[src/rtl/keypad_pkg.sv]
// Shared types and constants for the keypad encoder: FSM states, digit/key widths.
package keypad_pkg;

    localparam int DIGIT_W = 4;
    localparam int KEY_N   = 10;

    localparam logic [DIGIT_W-1:0] BCD_ZERO = 4'd0;

    typedef enum logic [1:0] {
        IDLE,
        PRESS,
        HELD,
        RELEASE
    } kp_state_e;

endpackage

[src/rtl/keypad_encoder_if.sv]
// Digit interface between the keypad encoder (slave) and the controller/display side (master).
interface keypad_encoder_if;
    import keypad_pkg::*;

    logic [KEY_N-1:0]   keypad;
    logic               enablen;
    logic               clear;
    logic [DIGIT_W-1:0] Minutes;
    logic [DIGIT_W-1:0] TenSec;
    logic [DIGIT_W-1:0] Sec;
    logic               key_valid;
    logic [DIGIT_W-1:0] key_code;

    modport master (
        output keypad, enablen, clear,
        input  Minutes, TenSec, Sec, key_valid, key_code
    );

    modport slave (
        input  keypad, enablen, clear,
        output Minutes, TenSec, Sec, key_valid, key_code
    );

endinterface

[src/rtl/keypad_onehot_enc.sv]
// Combinational one-hot to BCD encoder; hit is low for an empty or multi-key sample.
module keypad_onehot_enc
    import keypad_pkg::*;
(
    input  logic [KEY_N-1:0]   sample_i,
    output logic               hit_o,
    output logic [DIGIT_W-1:0] code_o
);

    always_comb begin
        // x & (x-1) clears the lowest set bit, so zero means at most one bit set
        hit_o  = (sample_i != '0) && ((sample_i & (sample_i - KEY_N'(1))) == '0);
        code_o = BCD_ZERO;
        for (int k = 0; k < KEY_N; k++) begin
            if (sample_i[k]) code_o = DIGIT_W'(k);
        end
        if (!hit_o) code_o = BCD_ZERO;
    end

endmodule

[src/rtl/keypad_encoder.sv]
// Debounced 10-key keypad to 3-digit BCD shift-in entry (Minutes:TenSec:Sec).
// Optional KEYPAD_SYNC_EN adds a 2-flop input synchronizer (+2 cycles latency).
module keypad_encoder
    import keypad_pkg::*;
#(
    parameter int DEBOUNCE_CYCLES = 4,
    parameter int CNT_W           = 8
) (
    input logic             clk,
    input logic             rst_n,
    keypad_encoder_if.slave kp
);

    localparam logic [CNT_W-1:0] CNT_ONE  = CNT_W'(1);
    localparam logic [CNT_W-1:0] CNT_LAST = CNT_W'(DEBOUNCE_CYCLES - 1);

    logic [KEY_N-1:0] samp;

`ifdef KEYPAD_SYNC_EN
    logic [1:0][KEY_N-1:0] sync_q;

    always_ff @(posedge clk or negedge rst_n) begin
        if (!rst_n) sync_q <= '0;
        else        sync_q <= {sync_q[0], kp.keypad};
    end

    assign samp = sync_q[1];
`else
    assign samp = kp.keypad;
`endif

    logic               hit;
    logic [DIGIT_W-1:0] code;
    logic               any_key;

    keypad_onehot_enc u_enc (
        .sample_i (samp),
        .hit_o    (hit),
        .code_o   (code)
    );

    assign any_key = |samp;

    kp_state_e             state_q, state_d;
    logic [CNT_W-1:0]      cnt_q, cnt_d;
    logic [DIGIT_W-1:0]    cand_q, cand_d;
    logic [2:0][DIGIT_W-1:0] digits_q, digits_d;   // [2]=Minutes [1]=TenSec [0]=Sec
    logic [DIGIT_W-1:0]    key_code_q, key_code_d;
    logic                  key_valid_q, key_valid_d;

    always_comb begin
        state_d     = state_q;
        cnt_d       = cnt_q;
        cand_d      = cand_q;
        digits_d    = digits_q;
        key_code_d  = key_code_q;
        key_valid_d = 1'b0;

        unique case (state_q)
            IDLE: begin
                if (hit && !kp.enablen) begin
                    state_d = PRESS;
                    cand_d  = code;
                    cnt_d   = CNT_ONE;
                end
            end
            PRESS: begin
                if (hit && (code == cand_q) && !kp.enablen) begin
                    // cnt_q counts matching samples so far; this one makes DEBOUNCE_CYCLES
                    if (cnt_q == CNT_LAST) begin
                        state_d     = HELD;
                        cnt_d       = '0;
                        digits_d    = {digits_q[1:0], cand_q};
                        key_code_d  = cand_q;
                        key_valid_d = 1'b1;
                    end else begin
                        cnt_d = cnt_q + CNT_ONE;
                    end
                end else begin
                    state_d = IDLE;
                    cnt_d   = '0;
                end
            end
            HELD: begin
                if (!any_key) begin
                    state_d = RELEASE;
                    cnt_d   = CNT_ONE;
                end
            end
            RELEASE: begin
                // Any activity during release goes back to HELD, so bounce cannot re-commit
                if (any_key) begin
                    state_d = HELD;
                    cnt_d   = '0;
                end else if (cnt_q == CNT_LAST) begin
                    state_d = IDLE;
                    cnt_d   = '0;
                end else begin
                    cnt_d = cnt_q + CNT_ONE;
                end
            end
            default: begin
                state_d = IDLE;
                cnt_d   = '0;
            end
        endcase

        if (kp.clear) begin
            digits_d    = {BCD_ZERO, BCD_ZERO, BCD_ZERO};
            key_code_d  = BCD_ZERO;
            key_valid_d = 1'b0;
            cnt_d       = '0;
            state_d     = any_key ? HELD : IDLE;
        end
    end

    always_ff @(posedge clk or negedge rst_n) begin
        if (!rst_n) begin
            state_q     <= IDLE;
            cnt_q       <= '0;
            cand_q      <= BCD_ZERO;
            digits_q    <= {BCD_ZERO, BCD_ZERO, BCD_ZERO};
            key_code_q  <= BCD_ZERO;
            key_valid_q <= 1'b0;
        end else begin
            state_q     <= state_d;
            cnt_q       <= cnt_d;
            cand_q      <= cand_d;
            digits_q    <= digits_d;
            key_code_q  <= key_code_d;
            key_valid_q <= key_valid_d;
        end
    end

    assign kp.Minutes   = digits_q[2];
    assign kp.TenSec    = digits_q[1];
    assign kp.Sec       = digits_q[0];
    assign kp.key_code  = key_code_q;
    assign kp.key_valid = key_valid_q;

endmodule

[src/flat_wrapper.sv]
// flat-port wrapper written by rule: the top's interface ports become plain ports
module keypad_encoder_flat import keypad_pkg::*;
#(
    parameter int DEBOUNCE_CYCLES = 4,
    parameter int CNT_W           = 8
)
  (clk, rst_n, kp_keypad, kp_enablen, kp_clear, kp_Minutes, kp_TenSec, kp_Sec, kp_key_valid, kp_key_code);
  keypad_encoder_if kp_i ();
  input logic clk;
  input logic rst_n;
  input wire logic [$bits(kp_i.keypad)-1:0] kp_keypad;
  input wire logic [$bits(kp_i.enablen)-1:0] kp_enablen;
  input wire logic [$bits(kp_i.clear)-1:0] kp_clear;
  output wire logic [$bits(kp_i.Minutes)-1:0] kp_Minutes;
  output wire logic [$bits(kp_i.TenSec)-1:0] kp_TenSec;
  output wire logic [$bits(kp_i.Sec)-1:0] kp_Sec;
  output wire logic [$bits(kp_i.key_valid)-1:0] kp_key_valid;
  output wire logic [$bits(kp_i.key_code)-1:0] kp_key_code;
  assign kp_i.keypad = kp_keypad;
  assign kp_i.enablen = kp_enablen;
  assign kp_i.clear = kp_clear;
  assign kp_Minutes = kp_i.Minutes;
  assign kp_TenSec = kp_i.TenSec;
  assign kp_Sec = kp_i.Sec;
  assign kp_key_valid = kp_i.key_valid;
  assign kp_key_code = kp_i.key_code;
  keypad_encoder #(.DEBOUNCE_CYCLES(DEBOUNCE_CYCLES), .CNT_W(CNT_W)) u_core (.clk(clk), .rst_n(rst_n), .kp(kp_i));
endmodule
[config.mk]
export PLATFORM = asap7
export DESIGN_NAME = keypad_encoder_flat
export DESIGN_NICKNAME = d
export VERILOG_FILES = /design/src/rtl/keypad_pkg.sv /design/src/rtl/keypad_encoder_if.sv /design/src/rtl/keypad_onehot_enc.sv /design/src/rtl/keypad_encoder.sv /design/src/flat_wrapper.sv
export SDC_FILE = /design/constraint.sdc
export NUM_CORES = 1
export LEC_CHECK = 0
export ABC_AREA = 1
export BUFFER_PORTS_ARGS = -buffer_cell BUFx2_ASAP7_75t_R
export CORE_ASPECT_RATIO = 0.5
export CORE_MARGIN = 1
export CORE_UTILIZATION = 50
export CORNER = BC
export DETAILED_ROUTE_END_ITERATION = 8
export PLACE_DENSITY = 0.74
export SETUP_SLACK_MARGIN = 10.0
export SYNTH_ARGS = -nofsm -noshare
export SYNTH_HDL_FRONTEND = slang
export SYNTH_SLANG_ARGS = --single-unit
[constraint.sdc]
# times in ps, capacitances in fF
create_clock -name clk -period 620 [get_ports clk]
set_clock_uncertainty 5 [all_clocks]
set_input_delay 124 -clock clk [delete_from_list [all_inputs] [get_ports clk]]
set_output_delay 124 -clock clk [all_outputs]
set_load 5 [all_outputs]
# --- Word-level counts from Yosys, hierarchy flattened ---
# Index checks and enable logic that the tools add are counted.
totals:
  reg_bits: 31
  inputBits: 14
  output_inout_bits: 17
  word_cells: 74
op_classes:
  add_sub_neg: 2
  eq_ne: 9
  muxes: 38
  n_bitwise: 1
  n_reduce_logical: 16
op_table:
  columns: ["cell", "count"]
  rows:
  - ["$mux 4", 13]
  - ["$mux 12", 4]
  - ["$mux 8", 6]
  - ["$pmux 8 s4", 1]
  - ["$mux 2", 8]
  - ["$and 10x10->10", 1]
  - ["$logic_not 10->1", 1]
  - ["$reduce_bool 10->1", 1]
  - ["$reduce_or 10->1", 1]
  - ["$sub 10x1->10 const B", 1]
  - ["$add 8x1->8 const B", 1]
  - ["$eq 8x2->1 const B", 1]
  - ["$pmux 2 s4", 1]
  - ["$reduce_bool 2->1", 3]
  - ["$mux 1", 5]
  - ["$eq 2x2->1 const B", 2]
  - ["$eq 4x4->1", 1]
  - ["$logic_and 1x1->1", 4]
  - ["$ne 4x2->1 const B", 1]
  - ["$ne 4x4->1 const B", 1]
  - ["$reduce_and 2->1", 2]
  - ["$reduce_and 4->1", 1]
  - ["$ne 3x2->1 const B", 1]
  - ["$ne 3x3->1 const B", 1]
  - ["other kinds (4)", 4]

# --- Depth between registers and ports, before layout ---
# Gate-level depths: netlist of the first run.
logic_depth:
  word_depth: 16
  mapped_depth: 16
  mapped_depth_nobuf: 15

# --- Cells and area by module ---
# Synthesis of the first run repeated with hierarchy kept, for this count alone.
unflattened:
  hier_cells: 211
  hier_area_um2: 28.344
by_module_without_submodules:
  columns: ["module", "n_inst", "cells_per_inst", "area_each_um2", "seq_area_each_um2"]
  rows:
  - ["keypad_encoder", 1, 170, 24.305, 10.235]
  - ["keypad_onehot_enc", 1, 41, 4.039, 0.000]

# --- Least setup slack after synthesis of the first run ---
# OpenSTA, ideal clock, no wires.
synth_timing:
  path_kind: "input to register"
  start: "input port kp_keypad[1]"
  end: "register u_core.digits_q (netlist bit u_core.kp.TenSec[2])"
  setup_time_ps: 15.0
  arrival_ps: 339.5
  t_required_ps: 600.0
  setup_slack_ps: 260.5
  stages: 15
  path_buffers: 2
  cell_sequence: "NOR2x1 -> NAND2x2 -> NOR2x2 -> NAND2x2 -> OAI21x1 -> NAND2x2 -> NOR2x2 -> XOR2x2 -> OAI21x1 -> NOR2x1 -> AND3x1 -> BUFx6f -> BUFx12f -> NAND2x2 -> NAND2x2"
synth_via:
  elab_chain_len: 15
  elab_cells_between_ends: 20
  cone_classes: "add/sub (1); eq/ne (1); mux (10); bitwise (1); reduce/logical (7)"
synth_lines:
  columns: ["item", "line_no", "rtl"]
  rows:
  - ["start: declaration", "flat_wrapper.sv:11", "input wire logic [$bits(kp_i.keypad)-1:0] kp_keypad;"]
  - ["branches (longest 11 deep; another with $sub 10x1->10)", null, null]
  - ["$logic_and 1x1->1 * (2 in a row)", "keypad_encoder.sv:68", "if (hit && (code == cand_q) && !kp.enablen) begin"]
  - ["$reduce_bool 2->1 (no source line) *", null, null]
  - ["$reduce_and 3->1 (no source line) *", null, null]
  - ["end signal: assignment", "keypad_encoder.sv:122", "digits_q <= {BCD_ZERO, BCD_ZERO, BCD_ZERO};"]
  - ["end signal: assignment", "keypad_encoder.sv:129", "digits_q <= digits_d;"]
  - ["end: declaration", "keypad_encoder.sv:47", "logic [2:0][DIGIT_W-1:0] digits_q, digits_d;"]
# Every way passes the cells marked *.
# A chain may end at the register's enable or synchronous reset.

# --- Worst setup path after layout of the first run ---
layout_timing:
  start: "input port kp_keypad[4]"
  end: "register u_core.digits_q (netlist bit u_core.kp.Minutes[3])"
layout_via:
  elab_chain_len: 12
  elab_cells_between_ends: 17
  cone_classes: "add/sub (1); eq/ne (1); mux (7); bitwise (1); reduce/logical (7)"
layout_lines:
  columns: ["item", "line_no"]
  rows:
  - ["branches (longest 8 deep; another with $sub 10x1->10)", null]
  - ["$logic_and 1x1->1 * (2 in a row)", "keypad_encoder.sv:68"]
  - ["$reduce_bool 2->1 (no source line) *", null]
  - ["$reduce_and 3->1 (no source line) *", null]
# Marked as above.

==> flow_metrics.env, run 1 <==
export IMPL_post_dp_cell_area_um2=35.1
export IMPL_drv_slew=0
export IMPL_rr_endpoint="u_core.kp.Minutes[3]"
export IMPL_rrSetupSlack_ps=344
export IMPL_synth_seq_cells=27
export IMPL_cts_sinks=27
export IMPL_async_reset_ff_share_pct=100
export IMPL_synth_top_cell_by_area="DFFASRHQNx1"
export IMPL_ys_flop_type="DFFASRHQNx1"
export IMPL_gp_congestion=0.565
export IMPL_p_int_uw=76.0
export IMPL_ys_seq_area_share_pct=32.3
export IMPL_cts_setup_buffers=0
export IMPL_ys_top_cells_by_count="INVx1 (40), NAND2x1 (32), DFFASRHQNx1 (27)"
export IMPL_cts_buffers=3
export IMPL_hold_class="flop to flop"
export IMPL_dp_slack_ps=186
export IMPL_stdcell_count=336
export IMPL_syn_avg_cell_area_um2=0.128
export IMPL_dieArea_um2=101
export IMPL_postLayoutCellArea_um2=35.5
export IMPL_setup_ws_ps=229
export IMPL_slew_headroom_pct=49.7
export IMPL_hp_start="u_core.cnt_q[1]"
export IMPL_min_period_ps=391
export IMPL_drt_iter0_markers=53
export IMPL_cts_tree="built"
export IMPL_max_freq_ghz=2.56
export IMPL_ctsRootBufferMaster="BUFx4"
export IMPL_post_route_util_pct=58.5
export IMPL_max_slew_worst_pin_slew_ps=161
export IMPL_combPwrFrac_pct=37.0
export IMPL_rsz0062_at_grt="false"
export IMPL_switchingPower_uw=61.7
export IMPL_clk_latency_ps=42
export IMPL_critPathLaunchType="input pin"
export IMPL_final_net_count=311
export IMPL_syn_inst=247
export IMPL_power_frac_seq_pct=38.2
export IMPL_clk_pin_slew_ps=22
export IMPL_die_y_um=7.63
export IMPL_grt_use_total_pct=6.21
export IMPL_start_util_pct=52.3
export IMPL_die_w_um=13.3
export IMPL_drive_gt1_share_pct=31.1
export IMPL_ctsResizeCount=0
export IMPL_power_per_cell_area_nw_per_um2=3880
export IMPL_drc=0
export IMPL_dp_cells=332
export IMPL_routed_wirelength_um=479
export IMPL_via_count=2009
export IMPL_synth_xor_area_share_pct=3.54
export IMPL_path_max_fanout=13
export IMPL_min_delay_path_depth=1
export IMPL_grt_pass1_wl_um=833
export IMPL_synth_comb_area_leader="simple AND/OR/NAND/NOR gates"
export IMPL_cp_end_kind="flop"
export IMPL_crit_arrival_ps=415
export IMPL_setup_viol=0
export IMPL_wl_per_cell_um=1.43
export IMPL_synthAdderAreaFrac_pct=0.414
export IMPL_dp_hpwl_um=395
export IMPL_r2r_start="u_core.cnt_q[0]"
export IMPL_final_hold_violation_count=0
export IMPL_fin_crit_sh_pct=63.0
export IMPL_p_sw_share_pct=44.8
export IMPL_outcome="complete, no violations"
export IMPL_synth_most_common_cell="INVx1"
export IMPL_htree_num_levels=1
export IMPL_core_um2=60.7
export IMPL_overflow=0
export IMPL_dr_pass1_iters=2
export IMPL_synth_simple_area_share_pct=37.6
export IMPL_drtAntennaViolNets=0
export IMPL_synth_cell_types=27
export IMPL_reg2reg_depth=7
export IMPL_fin_tns_setup_ps=0
export IMPL_whs_endpoint="u_core.cnt_q[1]"
export IMPL_portBuffers=30
export IMPL_m2_length_um=204
export IMPL_power_share_clock_pct=24.8
export IMPL_synthTopCellsByArea="DFFASRHQNx1 (32%), NAND2x2 (11%), NAND2x1 (8.8%)"
export IMPL_wl_m4_um=39
export IMPL_worst_hold_slack_ps=36.4
export IMPL_grt_max_degree=28
export IMPL_ir_drop_mv=2.14
export IMPL_required_ps=644
export IMPL_yosys_warnings=1
export IMPL_finalPower_uw=138
export IMPL_crit_type="input pin to flop"
export IMPL_wl_m3_um=221
export IMPL_synth_top_cell_area_share_pct=32.3
export IMPL_cellLeakagePower_nw=19.1
export IMPL_viasPerCell=5.98
export IMPL_synth_compound_area_share_pct=15.8
export IMPL_clockBufferDepth=2
export IMPL_diodes=0
export IMPL_cts_hold_buf=0
export IMPL_netlist_area_um2=31.7
export IMPL_maxCapViolCount=0
export IMPL_grt_pass1_vias=1875
export IMPL_pin_count=31
export IMPL_area_growth_pct=11.8
export IMPL_num_rows=20
-- worst max-delay path by stage --
| stage | start | end | slack [ps] | depth (start not counted) |
|---|---|---|---|---|
| 2_1_floorplan | kp_keypad[1] | u_core.kp.TenSec[2] | 260 | 15 |
| 3_3_place_gp | kp_keypad[4] | u_core.kp.Minutes[3] | 192 | 14 |
| 3_5_place_dp | kp_keypad[4] | u_core.kp.Minutes[2] | 186 | 14 |
| 4_1_cts | kp_keypad[4] | u_core.kp.Minutes[2] | 230 | 14 |
| 5_1_grt | kp_keypad[4] | u_core.kp.Minutes[2] | 218 | 14 |
| 6_report | kp_keypad[4] | u_core.kp.Minutes[3] | 229 | 14 |
-- registers in the layout (all words and copies together) (netlist names) --
signal               flops
u_core.state_q           2
u_core.kp.TenSec         4
u_core.cand_q            4
u_core.cnt_q             8
u_core.kp.key_code       4
u_core.kp.key_valid      1
u_core.kp.Minutes        4
-- cells in the final DEF, fill, tap and decap left out --
cell / Yosys / routed
NAND3x2: 1 / 1
AND4x2: 1 / 1
OAI21x1: 22 / 22
OR4x1: 2 / 2
MAJx2: 1 / 1
DFFASRHQNx1: 27 / 27
AND2x2: 8 / 8
TIEHIx1: 1 / 27
OA21x2: 2 / 2
NOR3x1: 1 / 1
NOR2x1: 19 / 19
BUFx4: 0 / 3
NAND3x1: 2 / 2
AND5x1: 1 / 1
AND3x1: 10 / 10
XOR2x2: 7 / 7
NAND2x2: 24 / 24
INVx4: 0 / 1
NAND2x1: 32 / 32
NOR2x2: 8 / 8
INVx3: 1 / 1
INVx2: 5 / 5
INVx1: 40 / 40
OAI22x1: 1 / 1
BUFx2: 8 / 30
AOI21x1: 12 / 12
AO21x1: 8 / 8
-- area by class of cell --
class	instances	area, um^2
clock buffer	3	0.306
multi-input combinational	162	18.2
sequential	27	10.2
inverter	46	2.11
clock inverter	1	0.0875
timing repair buffer	30	2.19
tap	40	1.17
tie	27	1.18
fill	327	25.2
-- logic make-up after synthesis --
group           count (synthesis)
other cells                     1
simple gates                  109
buf+inv                        57
xor+xnor                        7
flops                          27
compound gates                 45
fa+ha+maj                       1
-- power groups by stage --
| stage | Combinational (mW) | Sequential (mW) | Clock [mW] |
|---|---|---|---|
| 2_1_floorplan | 0.0438 | 0.0532 | 0 |
| 3_3_place_gp | 0.0506 | 0.0540 | 0 |
| 3_5_place_dp | 0.0510 | 0.0541 | 0 |
| 4_1_cts | 0.0512 | 0.0527 | 0.0350 |
| 5_1_grt | 0.0534 | 0.0531 | 0.0368 |
| 6_report | 0.0509 | 0.0526 | 0.0342 |
-- critical path: stages --
cell and delay (ps):
BUFx2 18, NOR2x2 14, NAND2x2 14, NOR2x2 13, NAND2x2 9, OAI21x1 19, NAND2x2 21, NOR2x2 12
XOR2x2 30, OAI21x1 10, NOR2x1 11, AND3x1 83, NAND2x1 16, NAND2x1 12
-- routing by layer --
metal | vias up | part of all wire (%) | global-route usage, %
M7 | - | 0 | 0
M6 | 0 | 0 | 0
M5 | 0 | 2.7 | 1.58
M4 | 11 | 8.1 | 2.18
M3 | 77 | 46 | 11.8
M2 | 1099 | 43 | 14.9
M1 | 822 | - | -
Power figures use the tool's default switching activity.
==> run 2, diff against run 1 <==
--- a/config.mk
+++ b/config.mk
@@ -12,7 +12,7 @@
 export CORE_UTILIZATION = 50
 export CORNER = BC
 export DETAILED_ROUTE_END_ITERATION = 8
-export PLACE_DENSITY = 0.74
+export PLACE_DENSITY = 0.77
 export SETUP_SLACK_MARGIN = 10.0
 export SYNTH_ARGS = -nofsm -noshare
 export SYNTH_HDL_FRONTEND = slang
==> constraint.sdc (replaced) <==
# times in ps, capacitances in fF
create_clock -name clk -period 350 [get_ports clk]
set_clock_uncertainty 5 [all_clocks]
set_input_delay 70 -clock clk [delete_from_list [all_inputs] [get_ports clk]]
set_output_delay 70 -clock clk [all_outputs]
set_load 5 [all_outputs]
==> run 2 against run 1 <==
Net effect: first-iteration DRC count down 70%; largest cell class unchanged; via count about the same; clock power up 77%; register-to-register slack worse by 220 ps; combinational power up 78%.
==> flow_metrics.env, run 2 (synthesis results as in run 1) <==
export IMPL_clockBufferDepth=2
export IMPL_setup_viol=0
export IMPL_crit_path_start="kp_keypad[4]"
export IMPL_cts_hold_buf=0
export IMPL_drive_gt1_share_pct=31.8
export IMPL_fillCellCount=332
export IMPL_outcome="complete, no violations"
export IMPL_ir_drop_mv=4.14
export IMPL_cts_tree="built"
export IMPL_multi_input_area_um2=18.2
export IMPL_min_period_ps=289
export IMPL_crit_arrival_ps=313
export IMPL_critPathLaunchType="input pin"
export IMPL_area_growth_pct=12.8
export IMPL_gp_congestion=0.557
export IMPL_area_sequential_um2=10.2
export IMPL_path_cells="BUFx2 -> NOR2x2 -> NAND2x2 -> NOR2x2 -> NAND2x2 -> OAI21x1 -> NAND2x2 -> NOR2x2 -> XOR2x2 -> OAI21x1 -> NOR2x1 -> AND3x1 -> BUFx6f -> NAND2x1 -> NAND2x1"
export IMPL_cts_sinks=27
export IMPL_maxCapViolCount=0
export IMPL_drv_slew=0
export IMPL_portBuffers=30
export IMPL_clk_pin_slew_ps=22
export IMPL_largest_reg_flops=8
export IMPL_grt_use_total_pct=6.39
export IMPL_rsz0062_at_grt="false"
export IMPL_power_per_cell_area_nw_per_um2=6830
export IMPL_m2_length_um=190
export IMPL_reg2reg_depth=8
export IMPL_path_max_fanout=13
export IMPL_layout_common_cells="INVx1 (40), NAND2x1 (32), BUFx2 (30)"
export IMPL_drt_iter0_markers=16
export IMPL_grt_max_degree=28
export IMPL_crit_type="input pin to flop"
export IMPL_diodes=0
export IMPL_grt_pass1_vias=1944
export IMPL_wl_per_cell_um=1.43
export IMPL_pin_count=31
export IMPL_viasPerCell=5.92
export IMPL_overflow=0
export IMPL_r2r_start="u_core.cnt_q[0]"
export IMPL_grt_pass1_wl_um=850
export IMPL_final_net_count=314
export IMPL_routed_wirelength_um=486
export IMPL_max_slew_worst_pin_slew_ps=93.0
export IMPL_cellLeakagePower_nw=19.5
export IMPL_finalPower_uw=244
export IMPL_final_common_cell="INVx1"
export IMPL_via_count=2008
export IMPL_dieArea_um2=101
export IMPL_fin_crit_sh_pct=82.6
export IMPL_slew_headroom_pct=70.9
export IMPL_ctsResizeCount=0
export IMPL_ctsRootBufferMaster="BUFx4"
export IMPL_drtAntennaViolNets=0
export IMPL_clk_latency_ps=41
export IMPL_die_w_um=13.3
export IMPL_cp_slowest_cell="XOR2x2"
export IMPL_dp_hpwl_um=406
export IMPL_die_y_um=7.63
export IMPL_cp_end_kind="flop"
export IMPL_dr_pass1_iters=2
export IMPL_fin_tns_setup_ps=0
export IMPL_drc=0
export IMPL_final_hold_violation_count=0
export IMPL_cts_buffers=3
export IMPL_cts_setup_buffers=0
export IMPL_start_util_pct=52.3
export IMPL_core_um2=60.7
export IMPL_wl_m4_um=46
export IMPL_htree_num_levels=1
export IMPL_required_ps=374
export IMPL_hold_class="input pin to asynchronous set/reset pin"
export IMPL_max_stage_delay_ps=30
export IMPL_max_flop_register="u_core.cnt_q"
export IMPL_wl_m3_um=237
export IMPL_max_freq_ghz=3.46
export IMPL_num_rows=20
-- run 2: critical path, delay by kind of cell --
family / cells / cell delay (ps)
AOI/OAI and AO/OA: 2 / 29
and+or+nand+nor: 10 / 135
xor gates and xnor gates: 1 / 30
buffers and inverters: 2 / 41
-- run 2: final timing paths --
path	to	slack (ps)
hold reg to reg	u_core.cnt_q[1]	37
hold / removal	u_core.cand_q[1]	33
min in group clk	u_core.cnt_q[1]	37
setup reg to reg	u_core.kp.TenSec[3]	122
setup / recovery	u_core.kp.TenSec[3]	61
max in group asynchronous	u_core.cnt_q[6]	285
-- run 2: per-layer routing --
layer	track usage, %	share of wire (%)	vias up
M1	-	-	828
M2	14.2	39	1082
M3	13.2	49	85
M4	2.41	9.5	13
M5	1.41	2.3	0
M6	0	0	0
M7	0	0	-
-- run 2: power by group --
part	switching (mW)	internal, mW	total, mW
Combinational	0.0616	0.0289	0.0905
Clock	0.0380	0.0227	0.0606
Sequential	0.00977	0.0835	0.0932
-- run 2: cell type report --
type                    instances  share of cell area (%)
well taps                      40                    3.26
flip-flops and latches         27                    28.6
inverters                      46                    5.91
tie cells                      27                    3.30
clock buffers                   3                   0.856
repair buffers                 33                    7.01
multi-input cells             162                    50.8
clock inverters                 1                   0.244
-- run 2: per-stage QoR --
| stage | hold slack [ps] | worst slack [ps] | cell area [um^2] | utilization, % | std cells |
|---|---|---|---|---|---|
| floorplan | 34.8 | 44.5 | 32.8 | - | 273 |
| global placement | 36.1 | 24.4 | 35.4 | 58.3 | 335 |
| detailed placement | 36.8 | 18.9 | 35.4 | 58.3 | 335 |
| CTS | 34.6 | 63.3 | 35.8 | 59.0 | 339 |
| global route | 34.5 | 52.2 | 35.8 | 59.0 | 339 |
| finish | 32.9 | 60.9 | 35.8 | 59.0 | 339 |
==> run 3, diff against run 2 <==
==> constraint.sdc (replaced) <==
# times in ps, capacitances in fF
create_clock -name clk -period 235 [get_ports clk]
set_clock_uncertainty 5 [all_clocks]
set_input_delay 47 -clock clk [delete_from_list [all_inputs] [get_ports clk]]
set_output_delay 47 -clock clk [all_outputs]
set_load 5 [all_outputs]
==> run 3 against run 2 <==
Net effect: the flow now finishes with violations (setup timing); power grew 76%; global-route usage increased by 0.81 points; sequential share of layout area down 4.1 points; via count is 11% higher; combinational power rose by 130%; die area unchanged.
==> flow_metrics.env, run 3 (synthesis results as in run 1) <==
export IMPL_outcome="finished, violations left"
export IMPL_violations="setup timing"
export IMPL_gp_congestion=0.560
export IMPL_portBuffers=30
export IMPL_max_flop_register="u_core.cnt_q"
export IMPL_viasPerCell=5.80
export IMPL_clk_latency_ps=42
export IMPL_die_y_um=7.63
export IMPL_required_ps=259
export IMPL_largest_reg_flops=8
export IMPL_drv_slew=0
export IMPL_final_common_cell="BUFx3"
export IMPL_maxCapViolCount=0
export IMPL_pin_count=31
export IMPL_drt_iter0_markers=30
export IMPL_post_dp_cell_area_um2=39.0
export IMPL_start_util_pct=52.3
export IMPL_wl_per_cell_um=1.43
export IMPL_drtAntennaViolNets=0
export IMPL_path_cells="BUFx12f -> NOR2x2 -> NAND2x2 -> OAI21x1 -> NAND2x1 -> NOR2x2 -> NAND2x2 -> NOR2x2 -> NAND2x2 -> NOR2x1 -> NAND2x1 -> NOR2x1 -> BUFx3 -> AOI21x1 -> BUFx6f -> OAI21x1 -> NAND2x2"
export IMPL_max_stage_delay_ps=19
export IMPL_grt_pass1_vias=2209
export IMPL_clockBufferDepth=2
export IMPL_wl_m3_um=280
export IMPL_cts_tree="built"
export IMPL_wl_m4_um=37
export IMPL_layout_common_cells="BUFx3 (40), INVx1 (38), NAND2x2 (31)"
export IMPL_diodes=0
export IMPL_grt_use_total_pct=7.20
export IMPL_rsz0062_at_grt="true"
export IMPL_setup_viol=12
export IMPL_grt_pass1_wl_um=970
export IMPL_final_hold_violation_count=0
export IMPL_path_max_fanout=6
export IMPL_clk_pin_slew_ps=23
export IMPL_cp_end_kind="flop"
export IMPL_cellLeakagePower_nw=26.3
export IMPL_power_per_cell_area_nw_per_um2=10300
export IMPL_hold_class="input pin to asynchronous set/reset pin"
export IMPL_slew_headroom_pct=70.8
export IMPL_rrSetupSlack_ps=20
export IMPL_dieArea_um2=101
export IMPL_cts_buffers=3
export IMPL_critPathLaunchType="input pin"
export IMPL_dp_hpwl_um=441
export IMPL_dr_pass1_iters=2
export IMPL_crit_arrival_ps=265
export IMPL_max_slew_worst_pin_slew_ps=93.4
export IMPL_reg2reg_depth=11
export IMPL_highest_layer="M5"
export IMPL_min_period_ps=240
export IMPL_ctsRootBufferMaster="BUFx4"
export IMPL_grt_max_degree=28
export IMPL_die_w_um=13.3
export IMPL_routed_wirelength_um=548
export IMPL_r2r_start="u_core.state_q[0]"
export IMPL_final_net_count=358
export IMPL_fillCellCount=317
export IMPL_setup_ws_ps=-5.47
export IMPL_max_freq_ghz=4.16
export IMPL_cts_hold_buf=0
export IMPL_num_rows=20
export IMPL_postLayoutCellArea_um2=41.8
export IMPL_htree_num_levels=1
export IMPL_area_growth_pct=31.9
export IMPL_fin_crit_sh_pct=102
export IMPL_cts_sinks=27
export IMPL_m2_length_um=213
export IMPL_worst_path_most_repeated_cell="NAND2x2"
export IMPL_ir_drop_mv=6.73
export IMPL_drc=0
export IMPL_finalPower_uw=431
export IMPL_crit_type="input pin to flop"
export IMPL_core_um2=60.7
export IMPL_overflow=0
export IMPL_rr_endpoint="u_core.kp.TenSec[1]"
export IMPL_via_count=2220
export IMPL_drive_gt1_share_pct=44.9
export IMPL_cp_slowest_cell="BUFx6f"
-- run 3: cell count changes in the layout (fill, tap and decap cells not counted), moves of 2 or more --
cell and delta:
NAND2x2 +7, BUFx3 +38, NAND2x1 -7, BUFx6f +6
BUFx4f +4, NOR2x2 +4, BUFx12f +4, INVx1 -2
NOR2x1 -4, BUFx2 -8, INVx2 +2
-- run 3: worst max-delay path by stage --
| stage | from | end | slack [ps] |
|---|---|---|---|
| floorplan | kp_keypad[2] | u_core.kp.key_code[2] | -44 |
| global placement | kp_keypad[2] | u_core.kp.Minutes[2] | -52 |
| detailed placement | kp_keypad[2] | u_core.kp.Minutes[2] | -58 |
| CTS | kp_keypad[2] | u_core.kp.key_code[2] | -4 |
| global route | kp_keypad[3] | u_core.kp.TenSec[1] | -14 |
| finish | kp_keypad[2] | u_core.kp.TenSec[1] | -5 |
-- run 3: what timing repair did --
item                                    in CTS  in global routing
pin swaps                                    9                  5
endpoints found under the setup margin      23                 23
gates resized for setup                     31                  8
cloned                                       2                  0
setup buffers                                2                  3
-- run 3: per-stage QoR --
step | std cells | setup slack, ps | utilization (%) | hold slack (ps) | TNS (ps)
6_report | 383 | -5.47 | 69.0 | 9.99 | -46.8
3_5_place_dp | 372 | -58.1 | 64.4 | 36.7 | -1235
4_1_cts | 380 | -4.04 | 67.7 | 11.4 | -31.5
2_1_floorplan | 273 | -44.1 | - | 25.1 | -656
3_3_place_gp | 372 | -51.9 | 64.4 | 35.9 | -1127
5_1_grt | 383 | -14.1 | 69.0 | 12.1 | -199
-- run 3: critical path, delay by kind of cell --
family                 cells  cell delay [ps]
buffers and inverters      3               43
AOI/OAI and AO/OA          3               34
and+or+nand+nor           11              135
-- run 3: layer usage --
layer / GRT usage (%) / up-vias
M7: 0 / -
M6: 0 / 0
M5: 1.75 / 0
M4: 1.98 / 14
M3: 14.8 / 87
M2: 16.6 / 1203
M1: - / 916
-- run 3: final cells by class --
cell class,count,area [um^2],share of cell area (%)
multi-input cells,162,19.1,45.6
inverters,46,2.14,5.12
clock buffers,3,0.306,0.732
flip-flops and latches,27,10.2,24.5
well taps,40,1.17,2.79
clock inverters,1,0.0875,0.209
tie cells,27,1.18,2.82
repair buffers,77,7.64,18.3
-- run 3: power by group --
| part | internal (mW) | total [mW] | switching [mW] |
|---|---|---|---|
| Clock | 0.0338 | 0.0912 | 0.0574 |
| Sequential | 0.124 | 0.136 | 0.0114 |
| Combinational | 0.0897 | 0.204 | 0.114 |
